The PDK used here is IHP SG13G2 with a modified .lib file: the timing, capacitance and power values were changed, while the .lef, .gds and wire RC files are unchanged. All results below are for the modified .lib, and differ from what the original PDK gives.

File: config.mk
export PLATFORM = ihp-sg13g2
export DESIGN_NAME = spi_target_regs
export DESIGN_NICKNAME = d
export VERILOG_FILES = /design/src/rtl/spi_target_regs.sv
export SDC_FILE = /design/constraint.sdc
export NUM_CORES = 1
export LEC_CHECK = 0
export BUFFER_PORTS_ARGS = -buffer_cell sg13g2_buf_1
export CAP_MARGIN = 20
export CORE_MARGIN = 25
export CORE_UTILIZATION = 51
export DETAILED_ROUTE_END_ITERATION = 8
export LIB_FILES = /design/modified/sg13g2_stdcell_typ_1p20V_25C.lib
export PLACE_DENSITY_LB_ADDON = 0.05
export SYNTH_ARGS = -nofsm -noshare
export SYNTH_HDL_FRONTEND = slang
export SYNTH_SLANG_ARGS = --single-unit
export TNS_END_PERCENT = 5
File: constraint.sdc
create_clock -name clk -period 3.4 [get_ports clk]
set_input_delay 0.34 -clock clk [delete_from_list [all_inputs] [get_ports clk]]
set_output_delay 0.34 -clock clk [all_outputs]
set_load 0.03 [all_outputs]
File: src/rtl/spi_target_regs.sv
// SPI target with oversampled pins: 40-bit frames either write/read an external
// register file (CONFIG) or deliver a DAC code; miso returns the previous frame's result.
module spi_target_regs #(
  parameter int FRAME_BITS  = 40,
  parameter int SYNC_STAGES = 2
) (
  input  logic        clk,
  input  logic        rst,
  input  logic        spi_clk,
  input  logic        cs_b,
  input  logic        mosi,
  input  logic        spi_sel,
  output logic        miso,
  output logic        cfg_wr,
  output logic [6:0]  cfg_addr,
  output logic [31:0] cfg_wdata,
  input  logic [31:0] cfg_rdata,
  output logic [31:0] dac_code,
  output logic        dac_valid,
  output logic        frame_err,
  output logic        busy
);

  // state     | meaning
  // WAIT_IDLE | after reset, wait for cs_b high so a partial frame is dropped
  // IDLE      | waiting for cs_b fall
  // SHIFT     | frame in progress, shifting rx/tx on spi_clk edges
  // COMMIT    | one cycle: decode the received frame and issue strobes
  typedef enum logic [1:0] {WAIT_IDLE, IDLE, SHIFT, COMMIT} state_t;

  localparam logic [5:0]            FRAME_CNT = 6'(FRAME_BITS);
  localparam logic [FRAME_BITS-1:0] ERR_RESP  = 40'hFF_DEAD_BEEF;

  state_t state, state_nxt;

  logic [SYNC_STAGES-1:0] sclk_q, cs_q, mosi_q, sel_q;
  logic                   sclk_d, cs_d;
  logic                   sclk_s, cs_s, mosi_s, sel_s;
  logic                   sclk_rise, sclk_fall, cs_rise, cs_fall;

  logic [FRAME_BITS-1:0]  rx_shift, tx_shift, resp;
  logic [5:0]             bit_cnt;
  logic                   sel_lat;
  logic                   rd_pend;

  // Sync flops reset to 0 so a cs_b held low across reset never looks like a fresh fall.
  always_ff @(posedge clk or posedge rst) begin
    if (rst) begin
      sclk_q <= '0;
      cs_q   <= '0;
      mosi_q <= '0;
      sel_q  <= '0;
      sclk_d <= 1'b0;
      cs_d   <= 1'b0;
    end else begin
      sclk_q <= {sclk_q[SYNC_STAGES-2:0], spi_clk};
      cs_q   <= {cs_q[SYNC_STAGES-2:0], cs_b};
      mosi_q <= {mosi_q[SYNC_STAGES-2:0], mosi};
      sel_q  <= {sel_q[SYNC_STAGES-2:0], spi_sel};
      sclk_d <= sclk_q[SYNC_STAGES-1];
      cs_d   <= cs_q[SYNC_STAGES-1];
    end
  end

  assign sclk_s    = sclk_q[SYNC_STAGES-1];
  assign cs_s      = cs_q[SYNC_STAGES-1];
  assign mosi_s    = mosi_q[SYNC_STAGES-1];
  assign sel_s     = sel_q[SYNC_STAGES-1];
  assign sclk_rise = sclk_s & ~sclk_d;
  assign sclk_fall = ~sclk_s & sclk_d;
  assign cs_rise   = cs_s & ~cs_d;
  assign cs_fall   = ~cs_s & cs_d;

  always_ff @(posedge clk or posedge rst) begin
    if (rst) state <= WAIT_IDLE;
    else     state <= state_nxt;
  end

  always_comb begin
    state_nxt = state;
    case (state)
      WAIT_IDLE: if (cs_s)    state_nxt = IDLE;
      IDLE:      if (cs_fall) state_nxt = SHIFT;
      SHIFT:     if (cs_rise) state_nxt = COMMIT;
      COMMIT:                 state_nxt = IDLE;
      default:                state_nxt = WAIT_IDLE;
    endcase
  end

  assign miso = (state == SHIFT) ? tx_shift[FRAME_BITS-1] : 1'b0;
  assign busy = (state == SHIFT) || (state == COMMIT);

  always_ff @(posedge clk or posedge rst) begin
    if (rst) begin
      rx_shift  <= '0;
      tx_shift  <= '0;
      resp      <= '0;
      bit_cnt   <= '0;
      sel_lat   <= 1'b0;
      rd_pend   <= 1'b0;
      cfg_wr    <= 1'b0;
      cfg_addr  <= '0;
      cfg_wdata <= '0;
      dac_code  <= '0;
      dac_valid <= 1'b0;
      frame_err <= 1'b0;
    end else begin
      cfg_wr    <= 1'b0;
      dac_valid <= 1'b0;
      frame_err <= 1'b0;
      rd_pend   <= 1'b0;
      // Read data is taken one cycle after cfg_addr moves, giving the reg file a full cycle.
      if (rd_pend) resp <= {1'b1, cfg_addr, cfg_rdata};
      case (state)
        IDLE: begin
          if (cs_fall) begin
            tx_shift <= resp;
            bit_cnt  <= '0;
            sel_lat  <= sel_s;
          end
        end
        SHIFT: begin
          if (sclk_rise) begin
            rx_shift <= {rx_shift[FRAME_BITS-2:0], mosi_s};
            if (bit_cnt != 6'd63) bit_cnt <= bit_cnt + 6'd1;
          end
          if (sclk_fall) tx_shift <= {tx_shift[FRAME_BITS-2:0], 1'b0};
        end
        COMMIT: begin
          if (bit_cnt != FRAME_CNT || (sel_lat && rx_shift[FRAME_BITS-1:32] != '0)) begin
            frame_err <= 1'b1;
            resp      <= ERR_RESP;
          end else if (sel_lat) begin
            dac_code  <= rx_shift[31:0];
            dac_valid <= 1'b1;
            resp      <= {8'h00, rx_shift[31:0]};
          end else begin
            cfg_addr <= rx_shift[FRAME_BITS-2:32];
            if (rx_shift[FRAME_BITS-1]) begin
              rd_pend <= 1'b1;
            end else begin
              cfg_wdata <= rx_shift[31:0];
              cfg_wr    <= 1'b1;
              resp      <= {1'b0, rx_shift[FRAME_BITS-2:32], rx_shift[31:0]};
            end
          end
        end
        default: ;
      endcase
    end
  end

endmodule

File: ihp-sg13g2_excerpts/config.mk
# From ihp-sg13g2/config.mk (excerpt)
# The design's config.mk overrides what is set with ?=.
export DONT_USE_CELLS += \
sg13g2_lgcp_1 \
sg13g2_sighold \
sg13g2_slgcp_1 \
sg13g2_dfrbp_2
export IO_PLACER_V ?= Metal2
export IO_PLACER_H ?= Metal3
export MIN_ROUTING_LAYER    ?= Metal2
export MAX_ROUTING_LAYER    ?= Metal5
File: ihp-sg13g2_excerpts/tech.lef
# From ihp-sg13g2/lef/sg13g2_tech.lef (excerpt)
LAYER Metal2
  TYPE ROUTING ;
  DIRECTION VERTICAL ;
  PITCH 0.48 ;
  WIDTH 0.20 ;
END Metal2
LAYER Metal3
  TYPE ROUTING ;
  DIRECTION HORIZONTAL ;
  PITCH 0.42 ;
  WIDTH 0.20 ;
END Metal3
LAYER Metal4
  TYPE ROUTING ;
  DIRECTION VERTICAL ;
  PITCH 0.48 ;
  WIDTH 0.20 ;
END Metal4
LAYER Metal5
  TYPE ROUTING ;
  DIRECTION HORIZONTAL ;
  PITCH 0.42 ;
  WIDTH 0.20 ;
END Metal5
# From ihp-sg13g2/lef/sg13g2_stdcell.lef (excerpt)
SITE CoreSite
  CLASS CORE ;
  SIZE 0.48 BY 3.78 ;
END CoreSite
File: ihp-sg13g2_excerpts/setRC.tcl
# From ihp-sg13g2/setRC.tcl (excerpt)
# Resistance in kohm and capacitance in pF, per um of wire. Final timing uses extracted values instead.
set_layer_rc -layer Metal2 -resistance 2.53519E-03 -capacitance 1.69121E-04
set_layer_rc -layer Metal3 -resistance 1.54329E-03 -capacitance 1.82832E-04
set_layer_rc -layer Metal4 -resistance 6.31424E-04 -capacitance 1.66454E-04
set_layer_rc -layer Metal5 -resistance 6.84051E-04 -capacitance 8.57431E-05
set_wire_rc -signal -resistance 2.07259E-03 -capacitance 1.73072E-04
set_wire_rc -clock -resistance 2.48603E-03 -capacitance 1.44812E-04
File: ihp-sg13g2_excerpts/modified/cells.lib
/* modified .lib: these are not the original PDK's values */
/* An excerpt, not the whole library; the values are the modified ones that the flow read. Cells:
   for some kinds of gate, the type with the most total area after synthesis of run 1. Some cells of
   the worst setup path after layout of run 1 are included. Some of that path's arcs have their
   delay table, with only the index points near the path's slews and loads. Of an arc's conditions,
   only those that set its delay on the path are kept. The other tables are samples, cut to their
   first index points. Everything else is left out. */
/* /design/modified/sg13g2_stdcell_typ_1p20V_25C.lib (modified) */
library (sg13g2_stdcell_typ_1p20V_25C) {
  delay_model : table_lookup;
  capacitive_load_unit (1,pf);
  leakage_power_unit : "1pW";
  time_unit : "1ns";
  voltage_unit : "1V";
  nom_voltage : 1.2;
  power_lut_template (POWER_7x7ds1) {
    variable_1 : input_transition_time;
    variable_2 : total_output_net_capacitance;
  }
  lu_table_template (TIMING_DELAY_7x7ds1) {
    variable_1 : input_net_transition;
    variable_2 : total_output_net_capacitance;
  }
  power_lut_template (passive_POWER_7x1ds1) {
    variable_1 : input_transition_time;
  }
  cell (sg13g2_a22oi_1) {
    area : 10.8486;
    cell_leakage_power : 340.219;
    pin (Y) {
      direction : "output";
      function : "!((A1*A2)+(B1*B2))";
      timing () {
        related_pin : "A1";
        timing_sense : negative_unate;
        timing_type : combinational;
        cell_rise (TIMING_DELAY_7x7ds1) {
          index_1 ("0.0186, 0.0966");
          index_2 ("0.001, 0.0234, 0.039");
          values ( \
            "0.0335267, 0.115041, 0.170959", \
            "0.0508574, 0.135691, 0.19184" \
          );
        }
      }
    }
    pin (A1) {
      direction : "input";
      capacitance : 0.0044692;
    }
    pin (A2) {
      direction : "input";
      capacitance : 0.00445779;
    }
    pin (B1) {
      direction : "input";
      capacitance : 0.00437453;
    }
    pin (B2) {
      direction : "input";
      capacitance : 0.00434216;
    }
  }
  cell (sg13g2_and2_1) {
    area : 9.072;
    cell_leakage_power : 216.048;
    pin (X) {
      direction : "output";
      function : "(A*B)";
      timing () {
        related_pin : "A";
        timing_sense : positive_unate;
        timing_type : combinational;
        cell_rise (TIMING_DELAY_7x7ds1) {
          index_1 ("0.0186, 0.0966, 0.174");
          index_2 ("0.001, 0.0234");
          values ( \
            "0.0384525, 0.0783476", \
            "0.0571226, 0.0975821", \
            "0.0693744, 0.110313" \
          );
        }
      }
    }
    pin (A) {
      direction : "input";
      capacitance : 0.00284767;
    }
    pin (B) {
      direction : "input";
      capacitance : 0.00284045;
    }
  }
  cell (sg13g2_buf_1) {
    area : 7.2576;
    pin (X) {
      direction : "output";
      function : "A";
      timing () {
        related_pin : "A";
        timing_sense : positive_unate;
        timing_type : combinational;
        cell_rise (TIMING_DELAY_7x7ds1) {
          index_1 ("0.0186, 0.0966");
          index_2 ("0.0648, 0.108");
          values ( \
            "0.129259, 0.196543", \
            "0.148226, 0.215613" \
          );
        }
      }
    }
    pin (A) {
      direction : "input";
      capacitance : 0.00248973;
    }
  }
  cell (sg13g2_buf_16) {
    area : 45.36;
    cell_leakage_power : 1620.91;
    pin (X) {
      direction : "output";
      function : "A";
    }
    pin (A) {
      direction : "input";
      capacitance : 0.0187549;
    }
  }
  cell (sg13g2_buf_2) {
    area : 9.072;
    pin (X) {
      direction : "output";
      function : "A";
      timing () {
        related_pin : "A";
        timing_sense : positive_unate;
        timing_type : combinational;
        cell_rise (TIMING_DELAY_7x7ds1) {
          index_1 ("0.6408, 1.263, 2.5074");
          index_2 ("0.0468, 0.078, 0.1296");
          values ( \
            "0.161139, 0.185006, 0.224685", \
            "0.206339, 0.230671, 0.270082", \
            "0.26903, 0.295857, 0.336316" \
          );
        }
      }
    }
    pin (A) {
      direction : "input";
      capacitance : 0.00288119;
    }
  }
  cell (sg13g2_dfrbpq_1) {
    area : 48.9888;
    cell_leakage_power : 1281.4;
    pin (Q) {
      direction : "output";
      function : "IQ";
      timing () {
        related_pin : "CLK";
        timing_sense : non_unate;
        timing_type : rising_edge;
        cell_rise (TIMING_DELAY_7x7ds1) {
          index_1 ("0.0186, 0.0966, 0.174");
          index_2 ("0.001, 0.0234");
          values ( \
            "0.123486, 0.175029", \
            "0.153168, 0.205165", \
            "0.173446, 0.225348" \
          );
        }
      }
    }
    pin (CLK) {
      direction : "input";
      capacitance : 0.00310204;
      internal_power () {
        rise_power (passive_POWER_7x1ds1) {
          index_1 ("0.0186, 0.0966");
          values ( \
            "0.010384, 0.0100209" \
          );
        }
      }
    }
    pin (D) {
      direction : "input";
      capacitance : 0.00158997;
    }
    pin (RESET_B) {
      direction : "input";
      capacitance : 0.00569706;
    }
    ff (IQ,IQN) {
      clear : "RESET_B'";
      clocked_on : "CLK";
      next_state : "D";
    }
  }
  cell (sg13g2_inv_1) {
    area : 5.4432;
    cell_leakage_power : 144.277;
    pin (Y) {
      direction : "output";
      function : "!(A)";
      timing () {
        related_pin : "A";
        timing_sense : negative_unate;
        timing_type : combinational;
        cell_rise (TIMING_DELAY_7x7ds1) {
          index_1 ("0.0186, 0.0966");
          index_2 ("0.001, 0.0234");
          values ( \
            "0.0162461, 0.0670686", \
            "0.0314684, 0.100629" \
          );
        }
      }
    }
    pin (A) {
      direction : "input";
      capacitance : 0.00372769;
    }
  }
  cell (sg13g2_mux2_1) {
    area : 18.144;
    cell_leakage_power : 335.021;
    pin (X) {
      direction : "output";
      function : "(!S*A0)+(S*A1)";
      timing () {
        related_pin : "S";
        timing_sense : negative_unate;
        timing_type : combinational;
        when : "(A0 * !A1)";
        cell_fall (TIMING_DELAY_7x7ds1) {
          index_1 ("0.0966, 0.174, 0.3294");
          index_2 ("0.001, 0.0234, 0.039");
          values ( \
            "0.175432, 0.242757, 0.279731", \
            "0.197131, 0.264336, 0.301462", \
            "0.228258, 0.295558, 0.332582" \
          );
        }
      }
      internal_power () {
        related_pin : "S";
        rise_power (POWER_7x7ds1) {
          index_1 ("0.0186, 0.0966, 0.174");
          index_2 ("0.001, 0.0234");
          values ( \
            "0.00980291, 0.010214", \
            "0.00970426, 0.0100945", \
            "0.00967057, 0.00998431" \
          );
        }
      }
    }
    pin (A0) {
      direction : "input";
      capacitance : 0.0040596;
    }
    pin (A1) {
      direction : "input";
      capacitance : 0.00421153;
    }
    pin (S) {
      direction : "input";
      capacitance : 0.00737345;
    }
  }
  cell (sg13g2_nand2_1) {
    area : 7.2576;
    cell_leakage_power : 99.9321;
    pin (Y) {
      direction : "output";
      function : "!(A*B)";
    }
    pin (A) {
      direction : "input";
      capacitance : 0.00378057;
    }
    pin (B) {
      direction : "input";
      capacitance : 0.00390134;
    }
  }
  cell (sg13g2_nand4_1) {
    area : 10.8864;
    pin (Y) {
      direction : "output";
      function : "!(A*B*C*D)";
      timing () {
        related_pin : "D";
        timing_sense : negative_unate;
        timing_type : combinational;
        cell_fall (TIMING_DELAY_7x7ds1) {
          index_1 ("0.0186, 0.0966, 0.174");
          index_2 ("0.0234, 0.039, 0.0648");
          values ( \
            "0.208712, 0.306751, 0.468419", \
            "0.231988, 0.330316, 0.492638", \
            "0.250749, 0.349507, 0.511804" \
          );
        }
      }
    }
    pin (A) {
      direction : "input";
      capacitance : 0.00376105;
    }
    pin (B) {
      direction : "input";
      capacitance : 0.00394355;
    }
    pin (C) {
      direction : "input";
      capacitance : 0.00396808;
    }
    pin (D) {
      direction : "input";
      capacitance : 0.00392914;
    }
  }
  cell (sg13g2_nor2_1) {
    area : 7.2576;
    cell_leakage_power : 152.579;
    pin (Y) {
      direction : "output";
      function : "!(A+B)";
      internal_power () {
        related_pin : "B";
        rise_power (POWER_7x7ds1) {
          index_1 ("0.0186, 0.0966, 0.174");
          index_2 ("0.001, 0.0234, 0.039");
          values ( \
            "0.00221144, 0.00262507, 0.00262755", \
            "0.00212886, 0.0023743, 0.00240947", \
            "0.00228141, 0.00235241, 0.00237126" \
          );
        }
      }
    }
    pin (A) {
      direction : "input";
      capacitance : 0.0031319;
    }
    pin (B) {
      direction : "input";
      capacitance : 0.00300663;
    }
  }
  cell (sg13g2_nor2b_2) {
    area : 12.7008;
    pin (Y) {
      direction : "output";
      function : "!(A+!B_N)";
      timing () {
        related_pin : "B_N";
        timing_sense : positive_unate;
        timing_type : combinational;
        cell_rise (TIMING_DELAY_7x7ds1) {
          index_1 ("0.0186, 0.0966");
          index_2 ("0.001, 0.0468, 0.078");
          values ( \
            "0.0769862, 0.209702, 0.297704", \
            "0.114252, 0.247084, 0.335366" \
          );
        }
      }
    }
    pin (A) {
      direction : "input";
      capacitance : 0.0058418;
    }
    pin (B_N) {
      direction : "input";
      capacitance : 0.00276088;
    }
  }
  cell (sg13g2_nor4_2) {
    area : 21.7728;
    pin (Y) {
      direction : "output";
      function : "!(A+B+C+D)";
      timing () {
        related_pin : "B";
        timing_sense : negative_unate;
        timing_type : combinational;
        cell_rise (TIMING_DELAY_7x7ds1) {
          index_1 ("0.174, 0.3294");
          index_2 ("0.0468, 0.078, 0.1296, 0.216");
          values ( \
            "0.420559, 0.602128, 0.901551, 1.40232", \
            "0.460019, 0.642564, 0.942226, 1.44659" \
          );
        }
      }
    }
    pin (A) {
      direction : "input";
      capacitance : 0.00593165;
    }
    pin (B) {
      direction : "input";
      capacitance : 0.00588867;
    }
    pin (C) {
      direction : "input";
      capacitance : 0.00584222;
    }
    pin (D) {
      direction : "input";
      capacitance : 0.00569999;
    }
  }
  cell (sg13g2_o21ai_1) {
    area : 9.072;
    cell_leakage_power : 272.276;
    pin (Y) {
      direction : "output";
      function : "!((A1+A2)*B1)";
      timing () {
        related_pin : "A1";
        timing_sense : negative_unate;
        timing_type : combinational;
        cell_rise (TIMING_DELAY_7x7ds1) {
          index_1 ("0.0186, 0.0966, 0.174");
          index_2 ("0.001, 0.0234, 0.039");
          values ( \
            "0.0541416, 0.181138, 0.268097", \
            "0.0772321, 0.207386, 0.294574", \
            "0.092246, 0.22985, 0.317357" \
          );
        }
      }
    }
    pin (A1) {
      direction : "input";
      capacitance : 0.00458531;
    }
    pin (A2) {
      direction : "input";
      capacitance : 0.00454322;
    }
    pin (B1) {
      direction : "input";
      capacitance : 0.0043651;
    }
  }
  cell (sg13g2_or4_1) {
    area : 14.5152;
    cell_leakage_power : 177.476;
    pin (X) {
      direction : "output";
      function : "(A+B+C+D)";
      timing () {
        related_pin : "A";
        timing_sense : positive_unate;
        timing_type : combinational;
        cell_rise (TIMING_DELAY_7x7ds1) {
          index_1 ("0.0186, 0.0966, 0.174");
          index_2 ("0.001, 0.0234, 0.039");
          values ( \
            "0.052689, 0.107009, 0.141473", \
            "0.0862914, 0.140492, 0.174968", \
            "0.109511, 0.164675, 0.199026" \
          );
        }
      }
    }
    pin (A) {
      direction : "input";
      capacitance : 0.00295015;
    }
    pin (B) {
      direction : "input";
      capacitance : 0.00284675;
    }
    pin (C) {
      direction : "input";
      capacitance : 0.0028094;
    }
    pin (D) {
      direction : "input";
      capacitance : 0.00271581;
    }
  }
}
(results with the modified .lib)
Cells and area after synthesis of run 1, for the excerpt's cell types

Instances and area:

| cell             | number | area (sq um) |
|---|---|---|
| dfrbpq_1         | 214    | 10483.6 |
| mux2_1           | 236    | 4282.0 |
| nor2_1           | 48     | 348.4 |
| o21ai_1          | 37     | 335.7 |
| buf_16           | 6      | 272.2 |
| buf_1            | 31     | 225.0 |
| and2_1           | 13     | 117.9 |
| nand2_1          | 15     | 108.9 |
| a22oi_1          | 9      | 97.6 |
| buf_2            | 6      | 54.4 |
| inv_1            | 10     | 54.4 |
| nand4_1          | 2      | 21.8 |
| nor4_2           | 1      | 21.8 |
| or4_1            | 1      | 14.5 |
| nor2b_2          | 1      | 12.7 |
| other types (15) | 41     | 464.5 |
| total            | 671    | 16915.3 |

Cell delays on the worst setup path of the routed design of run 1

Extracted parasitics: loads include the wires, and delays are computed at the effective capacitance, not at the whole load.

Path type: reg2reg
Launch clock arrival: 0.1587 ns

Arc by arc:

| cell     | arc      | edge in and out | input wire delay (ns) | input transition (ns) | load capacitance (pF) | cell delay (ns) | arrival at the output (ns) |
|---|---|---|---|---|---|---|---|
| dfrbpq_1 | CLK to Q | rise to rise    | 0.0000                | 0.0148                | 0.0232                | 0.1729          | 0.3315 |
| nor2b_2  | B_N to Y | rise to rise    | 0.0001                | 0.0792                | 0.0059                | 0.1202          | 0.4518 |
| nand4_1  | D to Y   | rise to fall    | 0.0000                | 0.0480                | 0.0308                | 0.2636          | 0.7155 |
| nor4_2   | B to Y   | fall to rise    | 0.0006                | 0.2856                | 0.0816                | 0.6502          | 1.3664 |
| buf_2    | A to X   | rise to rise    | 0.0038                | 0.7042                | 0.0505                | 0.1683          | 1.5384 |
| buf_1    | A to X   | rise to rise    | 0.0005                | 0.0664                | 0.0804                | 0.1637          | 1.7026 |
| mux2_1   | S to X   | rise to fall    | 0.0025                | 0.1853                | 0.0057                | 0.2134          | 1.9186 |

Arrival time: 1.9186 ns
Required time: 3.4594 ns
Path slack: 1.5408 ns

(results with the modified .lib)
==> results.md, run 1 <==
Run status
• outcome: completed

Setup path
• master of the slowest instance on the critical path: sg13g2_nor4_2
• WP data required: 3.46 ns
• element type at the critical path start: flop
• startpoint of the worst-slack reg-to-reg timing path: bit_cnt[3]
• largest fanout on the critical path: 8
• cell chain of the critical path: nor2b_2, nand4_1, nor4_2, buf_2, buf_1, mux2_1
• Critical Path Start: bit_cnt[3]
• slowest cell delay on critical path: 0.65 ns
• CP arrival: 1.92 ns
• Crit Path Category: flop to flop
• Critical Path End Type: flop

Cells and area
• most common library cell in the layout ignoring fill and taps: sg13g2_mux2_1
• fin nets: 887
• highest-count cells in the layout ignoring fill and taps: 236 x sg13g2_mux2_1, 214 x sg13g2_dfrbpq_1, 192 x sg13g2_buf_1
• fraction of layout instances using a drive strength above 1: 4.95%
• area added between synthesis and finish: 12.7%
• number of inserted diodes: 0
• post-route design area: 19100 um^2

Place
• detailed placer's ending HPWL: 21.4 mm
• routability cong.: 0.531
• Port Buffers: 113
• Setup Slack @ Placement: 1.50 ns
• post-placement cell area: 17700 um^2

Routing
• via count of the routed design: 5360
• DRC marker count from the first detailed-route iteration: 211
• remaining antenna violation count: 0
• DRC violation count after routing: 0
• post-detailed-route via-to-cell ratio: 6.31
• router iterations before antenna repair: 4
• final routed wirelength across all metal layers: 28.1 mm
• wire length per cell: 33.1 um

Clock tree
• deepest clock path buffer count: 3
• CTS resizes: 0
• Setup Buffers After CTS: 0
• root buffer cell: sg13g2_buf_8
• TritonCTS clock tree: built
• clock slew seen by the registers of the worst setup and hold paths: 0.01 ns
• clock sinks: 214
• Post-CTS Hold Fix Bufs: 0
• number of buffers created by CTS: 32
• depth of the CTS H-tree: 2
• clock latency of the later-clocked register in the worst-skew pair: 0.16 ns

Global route
• pin count of the biggest net entering global routing: 9
• number of antenna violations at the first check in global routing: 0
• number of global-route vias before repair: 6009
• total global routing overflow: 0
• total routing usage reported by global routing: 6.90%
• wire length of the first global-routing pass: 43.7 mm

STA
• clock tree skew after final layout: 0.00449 ns
• Final Max Tran Viols: 0
• RSZ-0062 raised after global routing: false
• Worst Max-Slew Pin Slew: 0.911 ns
• max-slew headroom at the worst pin: 63.7%
• post-route clock period utilization: 54.7%
• Final Hold Slack: 0.148 ns
• number of max-fanout violations in the final report: 0
• maximum clock rate: 0.538 GHz
• endpoints failing setup: 0
• final-report hold violation count: 0
• time the worst path needs with I/O delays and setup: 1.86 ns
• Total Negative Setup Slacks: 0 ns
• fin worst setup slack: 1.54 ns

Floorplanning
• Initial Util: 52.5%
• Core Footprint: 32200 um^2
• Die Width: 232 um
• number of rows in the core area: 47
• tap cell instance count: 0
• overall die area: 53900 um^2
• chip height: 232 um
• top-level port count: 114

Synth
• average instance area after synthesis: 25.2 um^2
• Main synth FF type: sg13g2_dfrbpq_1
• Post-Synthesis Net Count: 709
• count of distinct cell types in the synthesized netlist: 30
• sequential cell area fraction in the yosys report: 62.0%
• count of yosys warnings during synthesis: 1
• Post-Syn Instances: 671
• Synth Register Bits: 214
• Synth Cell Area: 16900 um^2

Run
• Max Cap Violations: 0

Hold path
• Min-Delay Path Class: flop to flop
• Hold Startpoint: cs_q[0]

Pwr
• leakage power total: 1620 nW
• pwr/cell area: 333 nW/um^2
• VDD IR-drop max: 3.70 mV

worst paths after layout:
check                                end  slack, ns  cells after the start
setup / recovery            dac_code[11]       1.54                      6
hold / removal                   cs_q[1]       0.15                      0
hold reg to reg                  cs_q[1]       0.15                      0
setup reg to reg            dac_code[11]       1.54                      6
max in group asynchronous  cfg_wdata[22]       2.19                      8
min in group asynchronous    rx_shift[5]       0.38                      2
power by group:
part	switching, mW	total, mW	internal, mW
Clock	0.758	1.78	1.02
Combinational	0.298	0.682	0.384
Sequential	0.183	3.88	3.70
Total	1.24	6.35	5.10
flip-flops by register name (all words and copies together) (netlist names), 6 cells and up:
name / count
cfg_wdata: 32
dac_code: 32
tx_shift: 40
bit_cnt: 6
resp: 40
cfg_addr: 7
rx_shift: 40
stage by stage:
step                      cells  util [%]  power (mW)
after detailed placement    815      54.8        4.58
after CTS                   849      59.1        6.38
after global placement      815      54.8        4.56
after floorplan             671         -        4.44
after global routing        849      59.1        6.56
final                       849      59.1        6.35
Yosys cell counts, types with 2 or more instances:
master | number | share of area [%]
sg13g2_mux2_1 | 236 | 25
sg13g2_dfrbpq_1 | 214 | 62
sg13g2_nor2_1 | 48 | 2.1
sg13g2_o21ai_1 | 37 | 2.0
sg13g2_buf_1 | 31 | 1.3
sg13g2_nand2_1 | 15 | 0.64
sg13g2_and2_1 | 13 | 0.70
sg13g2_inv_1 | 10 | 0.32
sg13g2_a22oi_1 | 9 | 0.58
sg13g2_nand2b_1 | 7 | 0.38
sg13g2_buf_16 | 6 | 1.6
sg13g2_buf_2 | 6 | 0.32
sg13g2_nor4_1 | 5 | 0.32
sg13g2_buf_4 | 4 | 0.34
sg13g2_nand3_1 | 4 | 0.21
sg13g2_a21o_1 | 3 | 0.23
sg13g2_a21oi_1 | 3 | 0.16
sg13g2_nor2b_1 | 3 | 0.16
sg13g2_nor3_1 | 3 | 0.16
sg13g2_buf_8 | 2 | 0.28
sg13g2_nand4_1 | 2 | 0.13
sg13g2_nor2_2 | 2 | 0.13
cell families after synthesis:
logic type,share of synthesized area [%]
DFF,62.0
and+or+nand+nor,5.56
buffers and inverters,4.20
muxes,25.3
AOI/OAI and AO/OA,2.95
metal layers:
layer | routed length, um | vias to the layer above | part of all wire, % | GRT usage [%]
Metal5 | 0 | - | 0 | 0
Metal4 | 309 | 0 | 1.1 | 0.0481
Metal3 | 13000 | 38 | 46 | 11.3
Metal2 | 14800 | 2442 | 53 | 16.9
Metal1 | - | 2880 | - | -
cell type report:
cell class	instances	area (um^2)
Fill cell	1551	13200
Sequential cell	214	10500
Multi-Input combinational cell	398	5720
Timing Repair Buffer	193	1400
Clock buffer	33	1390
Inverter	10	56.2
Clock inverter	1	7.26
critical path: cells and delay by family, from the launching register on:
kind                   cells  cell delay (ns)
buffers and inverters      2             0.33
flip-flops                 1             0.17
AND/OR/NAND/NOR            3             1.03
multiplexers               1             0.21
Note: power is estimated with default switching activity, not from simulation.
==> inputs of run 2 (changes only) <==
clock period = 1.6 ns   (was 3.4 ns; I/O delays follow)
(results with the modified .lib)
==> results.md, run 2 (synthesis results as in run 1) <==
Cells and area
• most common library cell in the layout ignoring fill and taps: sg13g2_mux2_1, unchanged
• area added between synthesis and finish: 13.5%, was 12.7%
• fraction of layout instances using a drive strength above 1: 5.56%, was 4.95%
• largest registers: resp: 40 flops, rx_shift: 40 flops, tx_shift: 40 flops, unchanged
• highest-count cells in the layout ignoring fill and taps: 236 x sg13g2_mux2_1, 214 x sg13g2_dfrbpq_1, 201 x sg13g2_buf_1, was 236 x sg13g2_mux2_1, 214 x sg13g2_dfrbpq_1, 192 x sg13g2_buf_1
• layout filler cell count: 1560, was 1551
• fin nets: 902, was 887
• number of inserted diodes: 0, unchanged
• Final Core Density: 59.6%, was 59.1%
• non-filler instance count after layout: 864, was 849
• Storage cell area: 10500 um^2, unchanged
• multi-input gate area in the final layout: 5720 um^2, unchanged
• post-route design area: 19200 um^2, was 19100 um^2

Routing
• remaining antenna violation count: 0, unchanged
• WL Metal4: 257 um, was 309 um
• wire length per cell: 33.0 um, was 33.1 um
• final routed wirelength across all metal layers: 28.5 mm, was 28.1 mm
• Metal2 WL: 15.3 mm, was 14.8 mm
• via count of the routed design: 5483, was 5360
• DRC violation count after routing: 0, unchanged
• router iterations before antenna repair: 4, unchanged
• Routed Metal3 length: 13.0 mm, about the same
• post-detailed-route via-to-cell ratio: 6.35, was 6.31
• DRC marker count from the first detailed-route iteration: 275, was 211

Clock tree
• clock sinks: 214, unchanged
• Setup Buffers After CTS: 0, unchanged
• CTS resizes: 0, unchanged
• clock latency of the later-clocked register in the worst-skew pair: 0.16 ns, about the same
• TritonCTS clock tree: built, unchanged
• deepest clock path buffer count: 3, unchanged
• root buffer cell: sg13g2_buf_8, unchanged
• depth of the CTS H-tree: 2, unchanged
• clock slew seen by the registers of the worst setup and hold paths: 0.01 ns, about the same
• number of buffers created by CTS: 32, unchanged
• Post-CTS Hold Fix Bufs: 0, unchanged

STA
• Total Negative Setup Slacks: 0 ns, unchanged
• RSZ-0062 raised after global routing: false, unchanged
• time the worst path needs with I/O delays and setup: 1.30 ns, was 1.86 ns
• post-route clock period utilization: 81.1%, was 54.7%
• maximum clock rate: 0.771 GHz, was 0.538 GHz
• number of max-fanout violations in the final report: 0, unchanged
• Worst Max-Slew Pin Slew: 0.402 ns, was 0.911 ns
• max-slew headroom at the worst pin: 84.0%, was 63.7%
• final-report hold violation count: 0, unchanged
• endpoints failing setup: 0, unchanged
• Final Max Tran Viols: 0, unchanged
• clock tree skew after final layout: 0.00392 ns, was 0.00449 ns

Global route
• global-route track usage on Metal2: 17.0%, was 16.9%
• routing usage on Metal4: 0.0561%, was 0.0481%
• wire length of the first global-routing pass: 44.4 mm, was 43.7 mm
• Most Crowded Layer GR: Metal2, unchanged
• total global routing overflow: 0, unchanged
• number of antenna violations at the first check in global routing: 0, unchanged
• Metal3 Resource Use GR: 11.5%, was 11.3%
• number of global-route vias before repair: 6091, was 6009
• pin count of the biggest net entering global routing: 9, unchanged
• total routing usage reported by global routing: 6.99%, was 6.90%

Setup path
• largest fanout on the critical path: 8, unchanged
• element type at the critical path start: flop, unchanged
• CP arrival: 1.36 ns, was 1.92 ns
• Critical Path End Type: flop, unchanged
• WP data required: 1.66 ns, was 3.46 ns
• Crit Path Category: flop to flop, unchanged

Place
• detailed placer's ending HPWL: 21.9 mm, was 21.4 mm
• placed insts: 830, was 815
• routability cong.: 0.528, was 0.531
• post-placement cell area: 17800 um^2, was 17700 um^2
• Port Buffers: 113, unchanged

Pwr
• VDD IR-drop max: 5.43 mV, was 3.70 mV
• leakage power total: 1600 nW, was 1620 nW
• overall power of the completed layout: 13.5 mW, was 6.35 mW
• pwr/cell area: 702 nW/um^2, was 333 nW/um^2

Floorplanning
• Core Footprint: 32200 um^2, unchanged
• Initial Util: 52.5%, unchanged
• chip height: 232 um, unchanged
• top-level port count: 114, unchanged
• overall die area: 53900 um^2, unchanged
• number of rows in the core area: 47, unchanged
• tap cell instance count: 0, unchanged
• Die Width: 232 um, unchanged

Run
• Max Cap Violations: 0, unchanged

Run status
• outcome: completed, unchanged

Hold path
• Min-Delay Path Class: input pin to flop, was flop to flop

-- run 2: cell types whose count changed in the layout (fill, tap and decap cells not counted) --
cell          delta
sg13g2_buf_4     +1
sg13g2_buf_2     +4
sg13g2_buf_8     +1
sg13g2_buf_1     +9
sg13g2_inv_4     +1
sg13g2_inv_2     -1
-- run 2: path summary, 6_finish.rpt --
check / from / to / slack (ns) / depth (start not counted)
worst max-delay path: rx_shift[32] / dac_code[19] / 0.30 / 6
worst min-delay path: spi_clk / sclk_q[0] / 0.05 / 1
worst max register to register: rx_shift[32] / dac_code[19] / 0.30 / 6
worst min register to register: mosi_q[0] / mosi_q[1] / 0.15 / 0
max in group asynchronous: rst / cfg_wdata[22] / 0.95 / 6
min in group asynchronous: rst / cfg_wdata[5] / 0.18 / 2
-- run 2: per-stage QoR --
step | hold WS (ns) | setup slack (ns)
after global placement | 0.145 | 0.345
after global routing | 0.0339 | 0.186
after CTS | 0.0359 | 0.291
after detailed placement | 0.147 | 0.295
after floorplan | 0.145 | 0.480
final | 0.0532 | 0.303
-- run 2: report_power, final --
part	switching [mW]	internal, mW
combinational	0.634	0.821
clock	1.59	2.17
sequential	0.394	7.86
-- run 2: layout make-up --
| class | count | area share [%] |
|---|---|---|
| Clock buffer | 33 | 7.23 |
| Clock inverter | 1 | 0.0378 |
| Inverter | 10 | 0.312 |
| Multi-Input combinational cell | 398 | 29.8 |
| Sequential cell | 214 | 54.6 |
| Timing Repair Buffer | 208 | 8.03 |
-- run 2: per-layer routing --
layer	vias up	part of all wire, %
Metal5	-	0
Metal4	0	0.90
Metal3	52	46
Metal2	2519	53
Metal1	2912	-
-- run 2: worst max-delay path, stage by stage (launching register included) --
cell,delay (ns)
sg13g2_dfrbpq_1,0.17
sg13g2_nor4_1,0.30
sg13g2_nand2_1,0.12
sg13g2_nor4_2,0.16
sg13g2_buf_8,0.08
sg13g2_buf_1,0.15
sg13g2_mux2_1,0.21
